Note: the PDK is modified. The flow below ran on ASAP7 with modified .lib files, in which the cells' delays, pin capacitances and power were randomly rescaled. The results are therefore not those of the original ASAP7. The other PDK files (.lef, .gds, wire RC) are unchanged.

File: config.mk
export PLATFORM = asap7
export DESIGN_NAME = bmc_frame_packer
export DESIGN_NICKNAME = d
export VERILOG_FILES = /design/src/rtl/bmc_frame_packer.sv
export SDC_FILE = /design/constraint.sdc
export NUM_CORES = 1
export LEC_CHECK = 0
export ABC_AREA = 1
export BC_NLDM_LIB_FILES = /design/modified/asap7sc7p5t_AO_RVT_FF_nldm_211120.lib /design/modified/asap7sc7p5t_INVBUF_RVT_FF_nldm_220122.lib /design/modified/asap7sc7p5t_OA_RVT_FF_nldm_211120.lib /design/modified/asap7sc7p5t_SIMPLE_RVT_FF_nldm_211120.lib /design/modified/asap7sc7p5t_SEQ_RVT_FF_nldm_220123.lib
export CORE_ASPECT_RATIO = 2
export CORE_MARGIN = 2.5
export CORE_UTILIZATION = 43
export CORNER = BC
export DETAILED_ROUTE_END_ITERATION = 7
export DONT_BUFFER_PORTS = 1
export GPL_TIMING_DRIVEN = 0
export MAX_ROUTING_LAYER = M5
export PLACE_DENSITY = 0.72
export REMOVE_ABC_BUFFERS = 1
export SETUP_SLACK_MARGIN = 2.0
export SYNTH_ARGS = -nofsm -noshare
export SYNTH_HDL_FRONTEND = slang
export SYNTH_SLANG_ARGS = --single-unit
File: constraint.sdc
# times in ps, capacitances in fF
create_clock -name clk_96MHz -period 225 [get_ports clk_96MHz]
set_input_delay 67.5 -clock clk_96MHz [delete_from_list [all_inputs] [get_ports clk_96MHz]]
set_output_delay 67.5 -clock clk_96MHz [all_outputs]
set_load 1 [all_outputs]
File: src/rtl/bmc_frame_packer.sv
// bmc_frame_packer
//   Captures each completed word and timestamp from the BMC decoder,
//   acknowledges the decoder with a one-cycle clear pulse, buffers the
//   captures in a small FIFO and sends each one to the host MCU as an
//   8-byte 8N1 UART frame:
//   A5, {SENSOR_ID,5'b0,d[16]}, d[15:8], d[7:0], ts[23:16], ts[15:8],
//   ts[7:0], xor(B1..B6).
//
// Ports
//   clk_96MHz       system clock
//   reset           asynchronous, active-low reset
//   decoded_data    decoded word from the decoder
//   data_availible  decoder level flag, high until the decoder is cleared
//   ts_last_data    timestamp latched by the decoder with the word
//   decoder_ack     one-cycle pulse to the decoder's clear input
//   tx              UART line, idle high
//   fifo_level      current number of buffered captures
//   overflow_count  captures dropped on a full FIFO (saturating)
//   busy            high while a frame is being transmitted
module bmc_frame_packer #(
    parameter int unsigned BIT_CONSIDERED = 17,
    parameter int unsigned FIFO_DEPTH     = 4,
    parameter int unsigned BAUD_DIV       = 96,
    parameter logic [1:0]  SENSOR_ID      = 2'd0
) (
    input  logic                          clk_96MHz,
    input  logic                          reset,
    input  logic [BIT_CONSIDERED-1:0]     decoded_data,
    input  logic                          data_availible,
    input  logic [23:0]                   ts_last_data,
    output logic                          decoder_ack,
    output logic                          tx,
    output logic [$clog2(FIFO_DEPTH):0]   fifo_level,
    output logic [7:0]                    overflow_count,
    output logic                          busy
);

    localparam int unsigned PW = $clog2(FIFO_DEPTH);
    localparam int unsigned LW = PW + 1;
    localparam int unsigned CW = $clog2(BAUD_DIV);
    localparam int unsigned EW = 24 + BIT_CONSIDERED;
    localparam logic [LW-1:0] FULL_LVL  = LW'(FIFO_DEPTH);
    localparam logic [CW-1:0] BAUD_LAST = CW'(BAUD_DIV - 1);

    typedef enum logic [2:0] {
        S_IDLE,
        S_LOAD,
        S_START,
        S_DATA,
        S_STOP
    } state_t;

    // capture / FIFO state
    logic            da_q;
    logic            ack_q;
    logic [LW-1:0]   level_q;
    logic [7:0]      ovf_q;
    logic [PW-1:0]   wr_ptr_q;
    logic [PW-1:0]   rd_ptr_q;
    logic [EW-1:0]   mem_q [FIFO_DEPTH];

    // transmitter state
    state_t          state_q;
    logic            tx_q;
    logic            busy_q;
    logic [CW-1:0]   baud_q;
    logic [2:0]      bit_idx_q;
    logic [2:0]      byte_idx_q;
    logic [63:0]     frame_q;

    logic            cap;
    logic            full;
    logic            not_empty;
    logic            pop;
    logic            push;
    logic            drop;
    logic [EW-1:0]   head;
    logic [16:0]     data17;
    logic [23:0]     ts;
    logic [7:0]      b1, b2, b3, b4, b5, b6;
    logic [63:0]     frame_d;
    logic [7:0]      cur_byte;
    logic [2:0]      bit_nxt;

    // Only the rising edge of the decoder flag captures, so a decoder that is
    // slow to clear never produces duplicates.
    assign cap       = data_availible & ~da_q;
    assign full      = (level_q == FULL_LVL);
    assign not_empty = (level_q != '0);
    assign pop       = (state_q == S_LOAD);
    // A pop on the same edge frees a slot, so a full FIFO still accepts.
    assign push      = cap & (~full | pop);
    assign drop      = cap & full & ~pop;

    always_ff @(posedge clk_96MHz or negedge reset) begin
        if (!reset) begin
            da_q     <= 1'b0;
            ack_q    <= 1'b0;
            level_q  <= '0;
            ovf_q    <= '0;
            wr_ptr_q <= '0;
            rd_ptr_q <= '0;
        end else begin
            da_q  <= data_availible;
            ack_q <= cap;
            if (push) wr_ptr_q <= wr_ptr_q + 1'b1;
            if (pop)  rd_ptr_q <= rd_ptr_q + 1'b1;
            case ({push, pop})
                2'b10:   level_q <= level_q + 1'b1;
                2'b01:   level_q <= level_q - 1'b1;
                default: level_q <= level_q;
            endcase
            if (drop && (ovf_q != 8'hFF)) ovf_q <= ovf_q + 8'd1;
        end
    end

    // Storage carries no reset; pointer reset alone empties the FIFO.
    always_ff @(posedge clk_96MHz) begin
        if (push) mem_q[wr_ptr_q] <= {ts_last_data, decoded_data};
    end

    // Frame assembly from the FIFO head; B0 sits in the low byte so the
    // byte index selects directly.
    always_comb begin
        head   = mem_q[rd_ptr_q];
        data17 = '0;
        data17[BIT_CONSIDERED-1:0] = head[BIT_CONSIDERED-1:0];
        ts     = head[EW-1:BIT_CONSIDERED];
        b1     = {SENSOR_ID, 5'b0, data17[16]};
        b2     = data17[15:8];
        b3     = data17[7:0];
        b4     = ts[23:16];
        b5     = ts[15:8];
        b6     = ts[7:0];
        frame_d = {b1 ^ b2 ^ b3 ^ b4 ^ b5 ^ b6, b6, b5, b4, b3, b2, b1, 8'hA5};
        cur_byte = frame_q[{byte_idx_q, 3'b000} +: 8];
        bit_nxt  = bit_idx_q + 3'd1;
    end

    always_ff @(posedge clk_96MHz or negedge reset) begin
        if (!reset) begin
            state_q    <= S_IDLE;
            tx_q       <= 1'b1;
            busy_q     <= 1'b0;
            baud_q     <= '0;
            bit_idx_q  <= '0;
            byte_idx_q <= '0;
            frame_q    <= '0;
        end else begin
            case (state_q)
                S_IDLE: begin
                    tx_q <= 1'b1;
                    if (not_empty) begin
                        state_q <= S_LOAD;
                        busy_q  <= 1'b1;
                    end
                end
                S_LOAD: begin
                    frame_q    <= frame_d;
                    byte_idx_q <= '0;
                    baud_q     <= '0;
                    tx_q       <= 1'b0;
                    state_q    <= S_START;
                end
                S_START: begin
                    if (baud_q == BAUD_LAST) begin
                        baud_q    <= '0;
                        bit_idx_q <= '0;
                        tx_q      <= cur_byte[0];
                        state_q   <= S_DATA;
                    end else begin
                        baud_q <= baud_q + 1'b1;
                    end
                end
                S_DATA: begin
                    if (baud_q == BAUD_LAST) begin
                        baud_q <= '0;
                        if (bit_idx_q == 3'd7) begin
                            tx_q    <= 1'b1;
                            state_q <= S_STOP;
                        end else begin
                            bit_idx_q <= bit_nxt;
                            tx_q      <= cur_byte[bit_nxt];
                        end
                    end else begin
                        baud_q <= baud_q + 1'b1;
                    end
                end
                S_STOP: begin
                    if (baud_q == BAUD_LAST) begin
                        baud_q <= '0;
                        if (byte_idx_q != 3'd7) begin
                            byte_idx_q <= byte_idx_q + 3'd1;
                            tx_q       <= 1'b0;
                            state_q    <= S_START;
                        end else if (not_empty) begin
                            // Back-to-back: skip IDLE so the only gap is LOAD.
                            state_q <= S_LOAD;
                        end else begin
                            busy_q  <= 1'b0;
                            state_q <= S_IDLE;
                        end
                    end else begin
                        baud_q <= baud_q + 1'b1;
                    end
                end
                default: begin
                    tx_q    <= 1'b1;
                    busy_q  <= 1'b0;
                    state_q <= S_IDLE;
                end
            endcase
        end
    end

    assign decoder_ack    = ack_q;
    assign tx             = tx_q;
    assign fifo_level     = level_q;
    assign overflow_count = ovf_q;
    assign busy           = busy_q;

endmodule
File: asap7_excerpts/config.mk
# Some lines of asap7/config.mk
# The design's config.mk overrides what is set with ?=.
export DONT_USE_CELLS          = *x1p*_ASAP7* *xp*_ASAP7*
export DONT_USE_CELLS          += SDF* ICG*
export IO_PLACER_H             ?= M4
export IO_PLACER_V             ?= M5
export MIN_ROUTING_LAYER       ?= M2
export MIN_CLK_ROUTING_LAYER   ?= M4
export MAX_ROUTING_LAYER       ?= M7
File: asap7_excerpts/tech.lef
# Some lines of asap7/lef/asap7_tech_1x_201209.lef
LAYER M2
  TYPE ROUTING ;
  DIRECTION HORIZONTAL ;
  WIDTH 0.018 ;
  PITCH 0.045 0.036 ;
END M2
LAYER M3
  TYPE ROUTING ;
  DIRECTION VERTICAL ;
  PITCH 0.036 ;
  WIDTH 0.018 ;
END M3
LAYER M4
  TYPE ROUTING ;
  DIRECTION HORIZONTAL ;
  PITCH 0.048 ;
  WIDTH 0.024 ;
END M4
LAYER M5
  TYPE ROUTING ;
  DIRECTION VERTICAL ;
  PITCH 0.048 ;
  WIDTH 0.024 ;
END M5
LAYER M6
  TYPE ROUTING ;
  DIRECTION HORIZONTAL ;
  PITCH 0.064 ;
  WIDTH 0.032 ;
END M6
LAYER M7
  TYPE ROUTING ;
  DIRECTION VERTICAL ;
  PITCH 0.064 ;
  WIDTH 0.032 ;
  TYPE ROUTING ;
  DIRECTION VERTICAL ;
END M7
# Some lines of asap7/lef/asap7sc7p5t_28_R_1x_220121a.lef
SITE asap7sc7p5t
  CLASS CORE ;
  SIZE 0.054 BY 0.270 ;
END asap7sc7p5t
File: asap7_excerpts/setRC.tcl
# Some lines of asap7/setRC.tcl
# kohm/um and fF/um, for estimates until the routed wires are extracted.
set_layer_rc -layer M2 -resistance 4.62311E-02 -capacitance 1.84542E-01
set_layer_rc -layer M3 -resistance 3.63251E-02 -capacitance 1.53955E-01
set_layer_rc -layer M4 -resistance 2.03083E-02 -capacitance 1.89434E-01
set_layer_rc -layer M5 -resistance 1.93005E-02 -capacitance 1.71593E-01
set_layer_rc -layer M6 -resistance 1.18619E-02 -capacitance 1.76146E-01
set_layer_rc -layer M7 -resistance 1.25311E-02 -capacitance 1.47030E-01
set_wire_rc -signal -resistance 3.23151E-02 -capacitance 1.73323E-01
set_wire_rc -clock -resistance 5.13971E-02 -capacitance 1.44549E-01
File: asap7_excerpts/modified/cells.lib
/* modified .lib (not the original values) */
/* An excerpt, not the whole library; the values are the modified ones that the flow read. Cells:
   for some kinds of gate, the type with the most instances after synthesis of run 1. Some cells of
   the worst setup path after synthesis of run 1 are included. Delay tables are given for some arcs
   of that path, cut to the rows and columns near its slews and loads. Of an arc's conditions, only
   those that set its delay on the path are kept. Further tables are examples, with their first few
   index points only. All files have the units and conditions of the first. Everything else is left
   out. */
/* /design/modified/asap7sc7p5t_AO_RVT_FF_nldm_211120.lib (modified) */
library (asap7sc7p5t_AO_RVT_FF_nldm_211120) {
  delay_model : table_lookup;
  capacitive_load_unit (1,ff);
  leakage_power_unit : "1pW";
  time_unit : "1ps";
  voltage_unit : "1V";
  nom_voltage : 0.77;
  lu_table_template (delay_template_7x7_x1) {
    variable_1 : input_net_transition;
    variable_2 : total_output_net_capacitance;
  }
  power_lut_template (power_template_7x7_x1) {
    variable_1 : input_transition_time;
    variable_2 : total_output_net_capacitance;
  }
  cell (AO21x2_ASAP7_75t_R) {
    area : 0.10206;
    leakage_power () {
      value : 56.6035;
    }
    pin (Y) {
      direction : output;
      function : "(A1 * A2) + (B)";
      max_capacitance : 92.16;
      timing () {
        related_pin : "B";
        timing_sense : positive_unate;
        timing_type : combinational;
        when : "(!A1 * A2)";
        cell_fall (delay_template_7x7_x1) {
          index_1 ("5, 10, 20, 40");
          index_2 ("1.44, 2.88");
          values ( \
            "17.2696, 19.6289", \
            "18.3402, 20.7077", \
            "20.4772, 22.8283", \
            "24.0697, 26.5121" \
          );
        }
      }
      internal_power () {
        related_pin : "B";
        when : "(!A1 * !A2)";
        rise_power (power_template_7x7_x1) {
          index_1 ("5, 10");
          index_2 ("1.44, 2.88");
          values ( \
            "0.331964, 0.348584", \
            "0.315146, 0.327922" \
          );
        }
      }
    }
    pin (A1) {
      direction : input;
      capacitance : 0.700188;
      rise_capacitance : 0.700188;
      fall_capacitance : 0.692585;
    }
    pin (A2) {
      direction : input;
      capacitance : 0.718181;
      rise_capacitance : 0.718095;
      fall_capacitance : 0.718181;
    }
    pin (B) {
      direction : input;
      capacitance : 0.718466;
      rise_capacitance : 0.710336;
      fall_capacitance : 0.718466;
    }
  }
}
/* /design/modified/asap7sc7p5t_INVBUF_RVT_FF_nldm_220122.lib (modified) */
library (asap7sc7p5t_INVBUF_RVT_FF_nldm_211120) {
  lu_table_template (delay_template_7x7_x1) {
    variable_1 : input_net_transition;
    variable_2 : total_output_net_capacitance;
  }
  cell (BUFx2_ASAP7_75t_R) {
    area : 0.0729;
    leakage_power () {
      value : 54.7965;
    }
    pin (Y) {
      direction : output;
      function : "A";
      max_capacitance : 92.16;
    }
    pin (A) {
      direction : input;
      capacitance : 0.663598;
      rise_capacitance : 0.663598;
      fall_capacitance : 0.663212;
    }
  }
  cell (BUFx6f_ASAP7_75t_R) {
    area : 0.1458;
    pin (Y) {
      direction : output;
      function : "A";
      max_capacitance : 184.32;
      timing () {
        related_pin : "A";
        timing_sense : positive_unate;
        timing_type : combinational;
        cell_rise (delay_template_7x7_x1) {
          index_1 ("40, 80");
          index_2 ("11.52, 23.04");
          values ( \
            "14.3467, 17.6552", \
            "17.219, 20.5327" \
          );
        }
      }
    }
    pin (A) {
      direction : input;
      capacitance : 1.53313;
      rise_capacitance : 1.53313;
      fall_capacitance : 1.52906;
    }
  }
  cell (INVx1_ASAP7_75t_R) {
    area : 0.04374;
    leakage_power () {
      value : 19.8959;
    }
    pin (Y) {
      direction : output;
      function : "!A";
      max_capacitance : 46.08;
      timing () {
        related_pin : "A";
        timing_sense : negative_unate;
        timing_type : combinational;
        cell_rise (delay_template_7x7_x1) {
          index_1 ("5, 10, 20");
          index_2 ("0.72, 1.44");
          values ( \
            "5.61139, 7.74504", \
            "7.20825, 9.56193", \
            "9.46811, 12.5945" \
          );
        }
      }
    }
    pin (A) {
      direction : input;
      capacitance : 0.772599;
      rise_capacitance : 0.772556;
      fall_capacitance : 0.772599;
    }
  }
}
/* /design/modified/asap7sc7p5t_OA_RVT_FF_nldm_211120.lib (modified) */
library (asap7sc7p5t_OA_RVT_FF_nldm_211120) {
  lu_table_template (delay_template_7x7_x1) {
    variable_1 : input_net_transition;
    variable_2 : total_output_net_capacitance;
  }
  cell (OAI21x1_ASAP7_75t_R) {
    area : 0.11664;
    leakage_power () {
      value : 57.692;
    }
    pin (Y) {
      direction : output;
      function : "(!A1 * !A2) + (!B)";
      max_capacitance : 46.08;
      timing () {
        related_pin : "B";
        timing_sense : negative_unate;
        timing_type : combinational;
        when : "(!A1 * A2)";
        cell_fall (delay_template_7x7_x1) {
          index_1 ("5, 10, 20");
          index_2 ("11.52, 23.04, 46.08");
          values ( \
            "23.7071, 42.9635, 81.4826", \
            "24.9271, 44.1803, 82.6987", \
            "27.4277, 46.6953, 85.2314" \
          );
        }
      }
    }
    pin (A1) {
      direction : input;
      capacitance : 1.80925;
      rise_capacitance : 1.80925;
      fall_capacitance : 1.78838;
    }
    pin (A2) {
      direction : input;
      capacitance : 1.57522;
      rise_capacitance : 1.57331;
      fall_capacitance : 1.57522;
    }
    pin (B) {
      direction : input;
      capacitance : 2.01318;
      rise_capacitance : 2.01227;
      fall_capacitance : 2.01318;
    }
  }
}
/* /design/modified/asap7sc7p5t_SIMPLE_RVT_FF_nldm_211120.lib (modified) */
library (asap7sc7p5t_SIMPLE_RVT_FF_nldm_250407) {
  lu_table_template (delay_template_7x7) {
    variable_1 : input_net_transition;
    variable_2 : total_output_net_capacitance;
  }
  power_lut_template (power_template_7x7) {
    variable_1 : input_transition_time;
    variable_2 : total_output_net_capacitance;
  }
  cell (AND2x2_ASAP7_75t_R) {
    area : 0.08748;
    cell_leakage_power : 70.3699;
    leakage_power () {
      value : 70.3699;
    }
    pin (Y) {
      direction : output;
      function : "(A * B)";
      max_capacitance : 92.16;
      timing () {
        related_pin : "B";
        timing_sense : positive_unate;
        timing_type : combinational;
        cell_rise (delay_template_7x7) {
          index_1 ("5, 10");
          index_2 ("1.44, 2.88, 5.76");
          values ( \
            "9.45919, 11.0916, 13.8984", \
            "10.4048, 12.0301, 14.8456" \
          );
        }
      }
    }
    pin (A) {
      direction : input;
      capacitance : 0.678632;
      rise_capacitance : 0.678632;
      fall_capacitance : 0.665083;
    }
    pin (B) {
      direction : input;
      capacitance : 0.692413;
      rise_capacitance : 0.691367;
      fall_capacitance : 0.692413;
    }
  }
  cell (NAND2x1_ASAP7_75t_R) {
    area : 0.08748;
    cell_leakage_power : 36.5114;
    leakage_power () {
      value : 36.5114;
    }
    pin (Y) {
      direction : output;
      function : "(!A) + (!B)";
      max_capacitance : 46.08;
      timing () {
        related_pin : "A";
        timing_sense : negative_unate;
        timing_type : combinational;
        cell_rise (delay_template_7x7) {
          index_1 ("5, 10, 20");
          index_2 ("0.72, 1.44");
          values ( \
            "7.83249, 9.85477", \
            "9.48792, 11.5223", \
            "12.4172, 14.8378" \
          );
        }
      }
    }
    pin (A) {
      direction : input;
      capacitance : 1.20846;
      rise_capacitance : 1.20846;
      fall_capacitance : 1.17075;
    }
    pin (B) {
      direction : input;
      capacitance : 1.21022;
      rise_capacitance : 1.20841;
      fall_capacitance : 1.21022;
    }
  }
  cell (NOR2x1_ASAP7_75t_R) {
    area : 0.08748;
    cell_leakage_power : 30.2761;
    leakage_power () {
      value : 30.2761;
    }
    pin (Y) {
      direction : output;
      function : "(!A * !B)";
      max_capacitance : 46.08;
      internal_power () {
        related_pin : "B";
        rise_power (power_template_7x7) {
          index_1 ("5, 10");
          index_2 ("0.72, 1.44, 2.88");
          values ( \
            "0.54781, 0.56047, 0.570652", \
            "0.533735, 0.544234, 0.55807" \
          );
        }
      }
    }
    pin (A) {
      direction : input;
      capacitance : 1.31822;
      rise_capacitance : 1.27383;
      fall_capacitance : 1.31822;
    }
    pin (B) {
      direction : input;
      capacitance : 1.33607;
      rise_capacitance : 1.33607;
      fall_capacitance : 1.3337;
    }
  }
  cell (NOR3x2_ASAP7_75t_R) {
    area : 0.2916;
    pin (Y) {
      direction : output;
      function : "(!A * !B * !C)";
      max_capacitance : 92.16;
      timing () {
        related_pin : "A";
        timing_sense : negative_unate;
        timing_type : combinational;
        cell_rise (delay_template_7x7) {
          index_1 ("20, 40, 80");
          index_2 ("11.52, 23.04");
          values ( \
            "26.4091, 42.6436", \
            "32.5923, 49.0566", \
            "41.3283, 61.3609" \
          );
        }
      }
    }
    pin (A) {
      direction : input;
      capacitance : 3.50957;
      rise_capacitance : 3.50957;
      fall_capacitance : 3.49684;
    }
    pin (B) {
      direction : input;
      capacitance : 3.43088;
      rise_capacitance : 3.31091;
      fall_capacitance : 3.43088;
    }
    pin (C) {
      direction : input;
      capacitance : 3.18457;
      rise_capacitance : 3.05515;
      fall_capacitance : 3.18457;
    }
  }
  cell (OR2x2_ASAP7_75t_R) {
    area : 0.08748;
    cell_leakage_power : 54.4675;
    leakage_power () {
      value : 54.4675;
    }
    pin (Y) {
      direction : output;
      function : "(A) + (B)";
      max_capacitance : 92.16;
      timing () {
        related_pin : "A";
        timing_sense : positive_unate;
        timing_type : combinational;
        cell_rise (delay_template_7x7) {
          index_1 ("5, 10, 20");
          index_2 ("1.44, 2.88, 5.76");
          values ( \
            "10.9984, 12.812, 16.0091", \
            "12.2002, 14.0091, 17.2121", \
            "14.4651, 16.274, 19.4685" \
          );
        }
      }
    }
    pin (A) {
      direction : input;
      capacitance : 0.740614;
      rise_capacitance : 0.724349;
      fall_capacitance : 0.740614;
    }
    pin (B) {
      direction : input;
      capacitance : 0.737934;
      rise_capacitance : 0.737934;
      fall_capacitance : 0.737198;
    }
  }
  cell (TIEHIx1_ASAP7_75t_R) {
    area : 0.04374;
    cell_leakage_power : 0.544853;
    leakage_power () {
      value : 0.544853;
    }
    pin (H) {
      direction : output;
      function : "1";
    }
  }
  cell (XOR2x2_ASAP7_75t_R) {
    area : 0.16038;
    cell_leakage_power : 102.518;
    leakage_power () {
      value : 102.518;
    }
    pin (Y) {
      direction : output;
      function : "(A * !B) + (!A * B)";
      max_capacitance : 92.16;
      timing () {
        related_pin : "A";
        timing_sense : non_unate;
        timing_type : combinational;
        cell_rise (delay_template_7x7) {
          index_1 ("5, 10");
          index_2 ("1.44, 2.88, 5.76");
          values ( \
            "25.5833, 28.4465, 33.3205", \
            "27.2084, 30.0762, 34.9492" \
          );
        }
      }
    }
    pin (A) {
      direction : input;
      capacitance : 1.29457;
      rise_capacitance : 1.19433;
      fall_capacitance : 1.29457;
    }
    pin (B) {
      direction : input;
      capacitance : 1.40626;
      rise_capacitance : 1.40626;
      fall_capacitance : 1.39776;
    }
  }
}
/* /design/modified/asap7sc7p5t_SEQ_RVT_FF_nldm_220123.lib (modified) */
library (asap7sc7p5t_SEQ_RVT_FF_nldm_220123) {
  lu_table_template (delay_template_7x7) {
    variable_1 : input_net_transition;
    variable_2 : total_output_net_capacitance;
  }
  power_lut_template (passive_power_template_7x1) {
    variable_1 : input_transition_time;
  }
  cell (DFFHQNx1_ASAP7_75t_R) {
    area : 0.2916;
    leakage_power () {
      value : 84.3909;
    }
    pin (QN) {
      direction : output;
      function : "IQN";
      max_capacitance : 46.08;
      timing () {
        related_pin : "CLK";
        timing_sense : non_unate;
        timing_type : rising_edge;
        cell_rise (delay_template_7x7) {
          index_1 ("5, 10");
          index_2 ("0.72, 1.44, 2.88");
          values ( \
            "19.5778, 21.51, 24.6691", \
            "20.4901, 22.3992, 25.5619" \
          );
        }
      }
    }
    pin (CLK) {
      direction : input;
      capacitance : 0.736034;
      rise_capacitance : 0.729603;
      fall_capacitance : 0.736034;
      internal_power () {
        when : "(!D * !QN)";
        fall_power (passive_power_template_7x1) {
          index_1 ("5, 10");
          values ( \
            "0.766435, 0.760248" \
          );
        }
      }
    }
    pin (D) {
      direction : input;
      capacitance : 0.876103;
      rise_capacitance : 0.876103;
      fall_capacitance : 0.873151;
    }
    ff (IQN,IQNN) {
      clocked_on : "CLK";
      next_state : "!D";
    }
  }
}
The following results are with the modified .lib, not the original.
; ---- Use of the excerpt's cells after synthesis of run 1
[synth_cell_usage]
columns = cell, n, total_area_um2
row1 = NOR2x1, 281, 24.582
row2 = DFFHQNx1, 164, 47.822
row3 = AO21x2, 156, 15.921
row4 = INVx1, 107, 4.680
row5 = OAI21x1, 104, 12.131
row6 = AND2x2, 101, 8.835
row7 = NAND2x1, 69, 6.036
row8 = BUFx2, 48, 3.499
row9 = BUFx6f, 17, 2.479
row10 = XOR2x2, 16, 2.566
row11 = OR2x2, 11, 0.962
row12 = NOR3x2, 2, 0.583
row13 = TIEHIx1, 1, 0.044
row14 = types not in the excerpt (21), 344, 58.335
row15 = total, 1421, 188.476

; ---- Slew, load and delay along the worst setup path after synthesis of run 1
; Ideal clock, no wire load.
[synth_path_start]
kind = input to register
input_arrival_ps = 67.5
[synth_path_arcs]
columns = cell, arc, edge_in_out, in_slew_ps, output_load_fF, cell_delay_ps
row1 = AND2x2, B to Y, rise to rise, 0.0, 4.90, 12.1
row2 = OAI21x1, B to Y, rise to fall, 12.0, 17.92, 36.1
row3 = NOR3x2, A to Y, fall to rise, 69.8, 11.99, 39.9
row4 = BUFx6f, A to Y, rise to rise, 58.0, 13.36, 16.2
row5 = NOR2x1, B to Y, rise to fall, 10.9, 0.72, 7.8
row6 = AO21x2, B to Y, fall to fall, 10.7, 0.87, 17.6
[synth_path_end]
arrival_ps = 197.1
required_ps = 220.8
path_slack_ps = 23.6

The following results are with the modified .lib, not the original.
==> results of run 1 <==
## worst paths after layout
kind                                               start                            end  cells after the start
hold reg to reg            overflow_count[4]$_DFFE_PN0P_  overflow_count[4]$_DFFE_PN0P_                      1
setup / recovery                 rd_ptr_q[1]$_DFFE_PN0P_        frame_q[61]$_DFFE_PN0P_                     10
hold / removal                            data_availible                 da_q$_DFF_PN0_                      0
max in group asynchronous                          reset        frame_q[55]$_DFFE_PN0P_                      0
setup reg to reg                 rd_ptr_q[1]$_DFFE_PN0P_        frame_q[61]$_DFFE_PN0P_                     10
min in group asynchronous                          reset  overflow_count[0]$_DFFE_PN0P_                      0
## metal layers
metal	track usage	vias to the layer above	routed length, microns
M1	-	4698	-
M2	0.1217	6452	1213
M3	0.1391	433	1898
M4	0.01513	48	291
M5	0.01753	0	128
M6	-	0	0
M7	-	-	0
## synth_stat cells (all sizes together)
cell type,number
INV,113
NOR2,283
OR4,3
AOI21,33
NOR3,2
NAND2,70
AO22,2
XNOR2,6
OAI21,104
AOI211,1
OA21,17
AO21,246
DFFASRHQN,85
AOI22,3
OR2,11
OA22,1
AND4,2
TIEHI,1
XOR2,16
AO32,2
AND2,101
AND3,50
OR3,4
BUF,79
OAI22,21
OA211,1
DFFHQN,164
## what timing repair did
action                     CTS  global route
pin swaps                    5             9
setup buffers               18            25
resized for setup           29            23
cloned                       3             2
setup endpoints to repair  236            21
hold buffers                 0             0
## cell families (layout without fill, tap and decap cells)
| family | count (synthesis) | after routing |
|---|---|---|
| and+or+nand+nor | 526 | 529 |
| DFF | 249 | 249 |
| other | 1 | 85 |
| AOI/OAI and AO/OA | 431 | 431 |
| buffers and inverters | 192 | 201 |
| xor gates and xnor gates | 22 | 22 |
## power breakdown
group | internal, mW | total, mW | switching (mW)
registers | 2.82 | 3.47 | 0.647
clock network | 0.732 | 1.51 | 0.779
logic | 2.31 | 3.79 | 1.48
total | 5.86 | 8.76 | 2.91
## area by class of cell
cell class	count	share of cell area
clock buffer	18	0.02363
clock inverter	6	0.004935
inverter	113	0.02815
multi-input combinational	982	0.4655
sequential	249	0.3816
tap	216	0.03003
tie	85	0.01772
timing repair buffer	62	0.04733
timing repair inverter	2	0.001112
## critical path: stages, from the launching register on
cell and delay, ps:
DFFASRHQNx1 26, BUFx3 10, BUFx16f 9, CKINVDCx16 8, BUFx16f 10, NOR2x2 25
OAI22x1 17, XNOR2x2 35, OR3x1 16, AND2x2 10, OAI21x1 7
## registers in the layout, indices dropped and copies added, names as in the netlist
signal          flops
baud_q              7
fifo_level          3
byte_idx_q          3
da_q                1
state_q             3
busy                1
rd_ptr_q            2
mem_q             164
overflow_count      8
wr_ptr_q            2
frame_q            50
decoder_ack         1
bit_idx_q           3
tx                  1
## through the flow
step	setup slack (ps)	total power, mW	cell area [sq um]
after floorplan	-385.3	6.954	184.9
after global placement	-508.8	7.152	191.2
after detailed placement	-199.5	7.196	197.3
after CTS	2.067	8.737	206.5
after global routing	-4.693	8.988	209.8
final	-11.08	8.764	209.8
==> impl_metrics.py, run 1 <==
metrics = {
    "status": {
        "run_status": "finished with violations",
        "violations": "negative setup slack",
    },
    "synthesis": {
        "yosys.area.top_type_share": 0.2537,
        "ys_top_cells_by_area": "DFFHQNx1, DFFASRHQNx1, NOR2x1, AO21x2, OAI21x1",
        "syn_area_sq_um": 188.5,
        "synth_seq_cells": 249,
        "synth_cell_types": 34,
        "netlist_instances": 1421,
        "synth_top_cell_by_area": "DFFHQNx1",
        "yosysWarnings": 1,
        "syn_area_per_cell_sq_um": 0.1326,
        "synth-simple-area-share": 0.2476,
        "synth-xor-area-share": 0.01872,
        "ys_seq_area_frac": 0.4247,
        "synth_compound_area_frac": 0.2438,
        "synth_comb_area_leader": "simple AND/OR/NAND/NOR gates",
        "synthAdderAreaFrac": 0,
    },
    "final_layout": {
        "final_nets": 1553,
        "n_antenna_cell": 0,
        "final_common_cell": "NOR2x1",
        "final-instance-count-excl-fill": 1733,
        "multi_input_area_sq_um": 97.66,
        "nFillCells": 2068,
        "final_cell_mix": "NOR2x1, DFFHQNx1, AO21x2",
        "regArea_sq_um": 80.04,
        "drive_gt1_frac": 0.2815,
        "area_growth_syn_to_layout_pct": 11.30,
        "utilization": 0.4880,
    },
    "setup_path": {
        "arrival_ps": 265,
        "cp_max_fo": 34,
        "required_ps": 253,
        "start_kind": "flop",
        "end_kind": "flop",
        "ff2ff_setup_slack_ps": -11,
        "critPathKind": "flop to flop",
    },
    "die": {
        "fp.dieH_microns": 34.61,
        "die_area_sq_um": 685.3,
        "ios": 58,
        "coreArea_sq_um": 429.9,
        "start_util": 0.4384,
        "fp.dieW_microns": 19.80,
        "rows": 108,
    },
    "sta": {
        "setup-violations-final": 3,
        "fin_crit_ps": 236.1,
        "maxSlewViolCount": 0,
        "hold_viol_final": 0,
        "max_slew_margin": 0.2634,
        "max_clock_freq_ghz": 4.236,
        "clock_skew_ps": 4.353,
        "finalSetupTns_ps": -26.57,
        "fin_crit_sh": 1.049,
        "worst_slew_pin_slew_ps": 235.7,
        "fin_ws_ps": -11.08,
        "whs_ps": 22.02,
    },
    "route": {
        "drt_wl_total_mm": 3.531,
        "via_per_inst": 6.711,
        "first_iter_violations": 217,
        "routed-via-count": 11631,
        "route.detailed.drc": 0,
        "ant_nets": 0,
        "drt_pass1_iterations": 3,
        "wl_per_cell_microns": 2.038,
    },
    "cts": {
        "cts-buffers-inserted": 14,
        "cts.sinks": 249,
        "cts_tree": "built",
        "cts_buffer_depth": 3,
        "cts-root-buf": "BUFx8",
        "cts-htree-levels": 1,
        "clk_pin_slew_ps": 11,
        "worstSkewPairLatency_ps": 40,
    },
    "grt": {
        "grt_pass1_wl_mm": 5.580,
        "grt_usage": 0.07960,
        "grt_max_degree": 86,
        "grt_remaining_overflow": 0,
        "grt_pass1_vias": 11273,
    },
    "power_and_ir_drop": {
        "leakage_nw": 81.25,
        "powerDensity_mw_per_mm2": 41780,
        "peakVddDrop_uv": 12760,
    },
    "min_path": {
        "hp-class": "input port to flop",
    },
    "place": {
        "dp_cells": 1661,
        "place.gp.congestion": 0.5683,
        "hpwl_mm": 2.376,
        "portBuffers": 0,
    },
    "flow_run": {
        "drv_cap": 0,
    },
}
Power figures use the tool's default switching activity.
==> run 2: changes to the inputs <==
==> constraint.sdc (replaced) <==
# times in ps, capacitances in fF
create_clock -name clk_96MHz -period 225 [get_ports clk_96MHz]
set_input_delay 0 -clock clk_96MHz [delete_from_list [all_inputs] [get_ports clk_96MHz]]
set_output_delay 0 -clock clk_96MHz [all_outputs]
set_load 1 [all_outputs]
The following results are with the modified .lib, not the original.
==> run 2 against run 1 <==
Effect of this change:
- the flow finishes with violations (max-slew violations, negative setup slack)
- clock skew is 0.37 ps higher
- cell area grew 10%
- hold slack got worse by 21 ps
- power is 5.5% higher
- worst setup slack improved by 3.1 ps
- global-route usage rose by 0.58 points
- flip-flop and latch count unchanged
- sequential power about the same
- clock power about the same
- maximum frequency grew 1.3%
==> impl_metrics.py, run 2 (synthesis results as in run 1) <==
metrics = {
    "final_layout": {
        "largest_register_ffs": 164,
        "final_cell_mix": "BUFx2, NOR2x1, DFFHQNx1",
        "drive_gt1_frac": 0.3971,
        "final-instance-count-excl-fill": 2029,
        "design_area_sq_um": 231.4,
        "n_antenna_cell": 0,
        "final_nets": 1849,
        "area_growth_syn_to_layout_pct": 22.75,
        "largest-register": "mem_q",
        "utilization": 0.5382,
        "final_common_cell": "BUFx2",
    },
    "sta": {
        "max_slew_margin": -0.01700,
        "hold_viol_final": 0,
        "rsz0062_at_grt": "false",
        "setup-violations-final": 3,
        "clock_skew_ps": 4.728,
        "fin_crit_ps": 233.0,
        "fin_ws_ps": -8.011,
        "worst_slew_pin_slew_ps": 325.4,
        "max_clock_freq_ghz": 4.292,
        "fin_crit_sh": 1.036,
        "maxSlewViolCount": 11,
        "whs_ps": 0.8706,
        "finalSetupTns_ps": -16.83,
    },
    "cts": {
        "clk_pin_slew_ps": 12,
        "cts-root-buf": "BUFx8",
        "cts.sinks": 249,
        "cts_tree": "built",
        "cts-buffers-inserted": 14,
        "cts-htree-levels": 1,
        "worstSkewPairLatency_ps": 42,
        "cts_buffer_depth": 3,
    },
    "die": {
        "start_util": 0.4384,
        "rows": 108,
        "fp.dieW_microns": 19.80,
        "coreArea_sq_um": 429.9,
        "ios": 58,
        "fp.dieH_microns": 34.61,
        "die_area_sq_um": 685.3,
    },
    "setup_path": {
        "critPathKind": "flop to flop",
        "required_ps": 253,
        "cp_max_fo": 34,
        "rr_startpoint": "rd_ptr_q[1]$_DFFE_PN0P_",
        "end_kind": "flop",
        "r2r-end": "frame_q[61]$_DFFE_PN0P_",
        "ff2ff_setup_slack_ps": -8,
        "reg2regPathDepth": 9,
        "start_kind": "flop",
        "arrival_ps": 261,
    },
    "grt": {
        "grt_remaining_overflow": 0,
        "grt_pass1_vias": 12817,
        "grt_pass1_wl_mm": 6.092,
        "grt_usage": 0.08544,
        "grt_max_degree": 86,
    },
    "status": {
        "violations": "max-slew violations, negative setup slack",
        "run_status": "finished with violations",
    },
    "place": {
        "placed_cell_area_sq_um": 197.3,
        "dp_cells": 1661,
        "hpwl_mm": 2.376,
        "portBuffers": 0,
        "place.gp.congestion": 0.5683,
    },
    "min_path": {
        "hp-class": "input port to async pin",
    },
    "flow_run": {
        "drv_cap": 0,
    },
    "route": {
        "ant_nets": 0,
        "via_per_inst": 6.376,
        "wl_per_cell_microns": 1.842,
        "route.detailed.drc": 0,
        "routed-via-count": 12936,
        "first_iter_violations": 251,
        "drt_wl_total_mm": 3.738,
        "drt_pass1_iterations": 4,
    },
    "power_and_ir_drop": {
        "leakage_nw": 89.20,
        "peakVddDrop_uv": 12970,
        "powerDensity_mw_per_mm2": 39980,
    },
}
run 2: worst max-delay path by stage:
| stage | from | end | slack [ps] | cells past startpoint |
|---|---|---|---|---|
| floorplan | rd_ptr_q[1]$_DFFE_PN0P_ | frame_q[62]$_DFFE_PN0P_ | -385 | 7 |
| global placement | rd_ptr_q[1]$_DFFE_PN0P_ | frame_q[62]$_DFFE_PN0P_ | -509 | 7 |
| detailed placement | state_q[1]$_DFFE_PN0P_ | tx$_DFFE_PN1P_ | -199 | 9 |
| CTS | rd_ptr_q[1]$_DFFE_PN0P_ | frame_q[61]$_DFFE_PN0P_ | 2 | 9 |
| global route | rd_ptr_q[1]$_DFFE_PN0P_ | frame_q[61]$_DFFE_PN0P_ | 2 | 9 |
| finish | rd_ptr_q[1]$_DFFE_PN0P_ | frame_q[61]$_DFFE_PN0P_ | -8 | 9 |
run 2: through the flow:
step           setup WS, ps  power (mW)
6_report             -8.011       9.249
5_1_grt               2.016       9.487
4_1_cts               2.067       9.221
3_5_place_dp         -199.5       7.196
3_3_place_gp         -508.8       7.152
2_1_floorplan        -385.3       6.954
run 2: worst max-delay path, cell delays in order, from the launching register on:
cell and delay, ps:
DFFASRHQNx1 31, BUFx16f 12, CKINVDCx16 8, BUFx16f 10, NOR2x2 24, OAI22x1 17
XNOR2x2 35, OR3x1 16, AND2x2 10, OAI21x1 7
run 2: area by class of cell:
type	count	area (sq um)
flip-flops and latches	249	80.04
well taps	216	6.299
repair inverters	2	0.2333
clock inverters	6	1.035
repair buffers	358	31.68
clock buffers	18	4.957
fillers	2141	198.5
tie cells	85	3.718
inverters	113	5.905
multi-input cells	982	97.48
run 2: metal layers:
metal / wire [microns] / part of all wire / global-route usage / vias to the layer above
M7: 0 / 0 / - / -
M6: 0 / 0 / - / 0
M5: 104 / 0.028 / 0.01552 / 0
M4: 276 / 0.074 / 0.01125 / 48
M3: 2060 / 0.55 / 0.1539 / 475
M2: 1295 / 0.35 / 0.1326 / 7123
M1: - / - / - / 5290
run 2: timing repair:
item	in CTS	in global routing
hold buffers	300	0
pin swaps	5	5
setup endpoints to repair	236	26
gates cloned	3	2
setup buffers	18	21
hold endpoints to repair	252	0
run 2: power by group:
group          internal [mW]  switching [mW]  total (mW)
registers               2.82           0.646        3.47
logic                   2.64            1.63        4.27
clock network          0.732           0.783        1.52
total                   6.19            3.06        9.25
==> run 3: changes to the inputs <==
--- a/config.mk
+++ b/config.mk
@@ -15,7 +15,7 @@
 export DONT_BUFFER_PORTS = 1
 export GPL_TIMING_DRIVEN = 0
 export MAX_ROUTING_LAYER = M5
-export PLACE_DENSITY = 0.72
+export PLACE_DENSITY = 0.65
 export REMOVE_ABC_BUFFERS = 1
 export SETUP_SLACK_MARGIN = 2.0
 export SYNTH_ARGS = -nofsm -noshare
The following results are with the modified .lib, not the original.
==> run 3 against run 2 <==
Effect of this change:
- the run ends with negative setup slack unresolved
- maximum frequency up 0.57%
- non-clock buffer count down 7
- global-route usage shrank 0.19 points
- largest cell class unchanged
- largest power group unchanged
- sequential share of layout area about the same
==> impl_metrics.py, run 3 (synthesis results as in run 1) <==
metrics = {
    "final_layout": {
        "design_area_sq_um": 231.1,
        "nFillCells": 2164,
        "drive_gt1_frac": 0.3923,
        "largest-register": "mem_q",
        "final_nets": 1838,
        "largest_register_ffs": 164,
        "area_growth_syn_to_layout_pct": 22.63,
        "n_antenna_cell": 0,
        "final_common_cell": "BUFx2",
        "final_cell_mix": "BUFx2, NOR2x1, DFFHQNx1",
    },
    "die": {
        "fp.dieW_microns": 19.80,
        "fp.dieH_microns": 34.61,
        "ios": 58,
        "start_util": 0.4384,
        "die_area_sq_um": 685.3,
        "coreArea_sq_um": 429.9,
        "rows": 108,
    },
    "cts": {
        "cts_buffer_depth": 3,
        "worstSkewPairLatency_ps": 42,
        "cts-htree-levels": 1,
        "cts-buffers-inserted": 14,
        "cts.sinks": 249,
        "cts_tree": "built",
        "clk_pin_slew_ps": 22,
        "cts-root-buf": "BUFx8",
    },
    "grt": {
        "grt_pass1_wl_mm": 5.915,
        "grt_max_degree": 86,
        "grt_remaining_overflow": 0,
        "grt_pass1_vias": 12155,
        "grt_usage": 0.08352,
    },
    "place": {
        "place_ws_ps": -87.30,
        "hpwl_mm": 2.415,
        "placed_cell_area_sq_um": 198.9,
        "portBuffers": 0,
        "place.gp.congestion": 0.5580,
    },
    "flow_run": {
        "drv_cap": 0,
    },
    "min_path": {
        "hp-class": "input port to flop",
        "hp-start": "decoded_data[11]",
    },
    "sta": {
        "hold_viol_final": 0,
        "worst_slew_pin_slew_ps": 168.2,
        "setup-violations-final": 1,
        "max_clock_freq_ghz": 4.316,
        "fin_crit_sh": 1.030,
        "maxSlewViolCount": 0,
        "clock_skew_ps": 6.288,
        "fin_ws_ps": -6.688,
        "max_slew_margin": 0.4744,
        "rsz0062_at_grt": "true",
        "fin_crit_ps": 231.7,
    },
    "setup_path": {
        "ff2ff_setup_slack_ps": -7,
        "rr_startpoint": "rd_ptr_q[0]$_DFFE_PN0P_",
        "cp_max_fo": 23,
        "arrival_ps": 260,
        "required_ps": 253,
        "critPathKind": "flop to flop",
        "end_kind": "flop",
        "start_kind": "flop",
        "critPathLaunch": "rd_ptr_q[0]$_DFFE_PN0P_",
    },
    "power_and_ir_drop": {
        "peakVddDrop_uv": 11860,
        "leakage_nw": 91.35,
        "powerDensity_mw_per_mm2": 39910,
    },
    "route": {
        "routed-via-count": 12644,
        "drt_pass1_iterations": 4,
        "route.detailed.drc": 0,
        "first_iter_violations": 242,
        "ant_nets": 0,
        "via_per_inst": 6.266,
        "drt_wl_total_mm": 3.730,
        "wl_per_cell_microns": 1.848,
    },
    "status": {
        "violations": "negative setup slack",
        "run_status": "finished with violations",
    },
}
## run 3: power breakdown
group | leakage, nW | internal (mW) | switching [mW]
Sequential | 20.0 | 2.82 | 0.627
Clock | 3.58 | 0.771 | 0.775
Combinational | 67.7 | 2.63 | 1.60
Total | 91.4 | 6.22 | 3.00
## run 3: repair_timing
action	CTS	global route
pin swaps	4	20
setup endpoints to repair	221	39
setup buffers	11	23
hold endpoints to repair	252	3
gates cloned	1	4
hold buffers	287	2
## run 3: critical path, cell delays in order, from the launching register on
cell and delay [ps]:
DFFASRHQNx1 29, BUFx3 12, INVx11 15, BUFx16f 14, OA21x2 23, OAI21x1 9
NAND2x1 18, XOR2x2 34, OAI21x1 7, AND2x2 11, OAI21x1 7
## run 3: stage by stage
step	setup TNS, ps	power [mW]	hold slack, ps	utilization	std cells
final	-6.688	9.223	2.031	0.5376	2018
after global routing	-7.392	9.471	0.01055	0.5376	2018
after detailed placement	-8067	7.197	-5.573	0.4627	1666
after global placement	-63108	7.158	-5.564	0.4449	1642
after CTS	0	9.170	0.1210	0.5289	1989
after floorplan	-43986	6.954	-14.96	-	1426
## run 3: path summary, 6_finish.rpt
path	end	depth (start not counted)
worst max-delay path	frame_q[63]$_DFFE_PN0P_	10
worst min-delay path	mem_q[0][11]$_DFFE_PP_	6
worst max register to register	frame_q[63]$_DFFE_PN0P_	10
worst min register to register	overflow_count[4]$_DFFE_PN0P_	1
max in group asynchronous	tx$_DFFE_PN1P_	6
min in group asynchronous	overflow_count[0]$_DFFE_PN0P_	6
## run 3: routing by layer
layer / global-route usage / wire length, microns / up-vias
M7: - / 0 / -
M6: - / 0 / 0
M5: 0.01380 / 87 / 0
M4: 0.009648 / 209 / 46
M3: 0.1455 / 1998 / 371
M2: 0.1381 / 1434 / 6961
M1: - / - / 5266
## run 3: layout make-up
cell class	instances	area, sq um	area share
inverter	113	5.380	0.02328
tie	85	3.718	0.01609
timing repair buffer	351	32.94	0.1425
tap	216	6.299	0.02725
multi-input combinational	980	96.93	0.4194
clock inverter	5	0.5395	0.002334
clock buffer	19	5.278	0.02284
sequential	249	80.04	0.3463
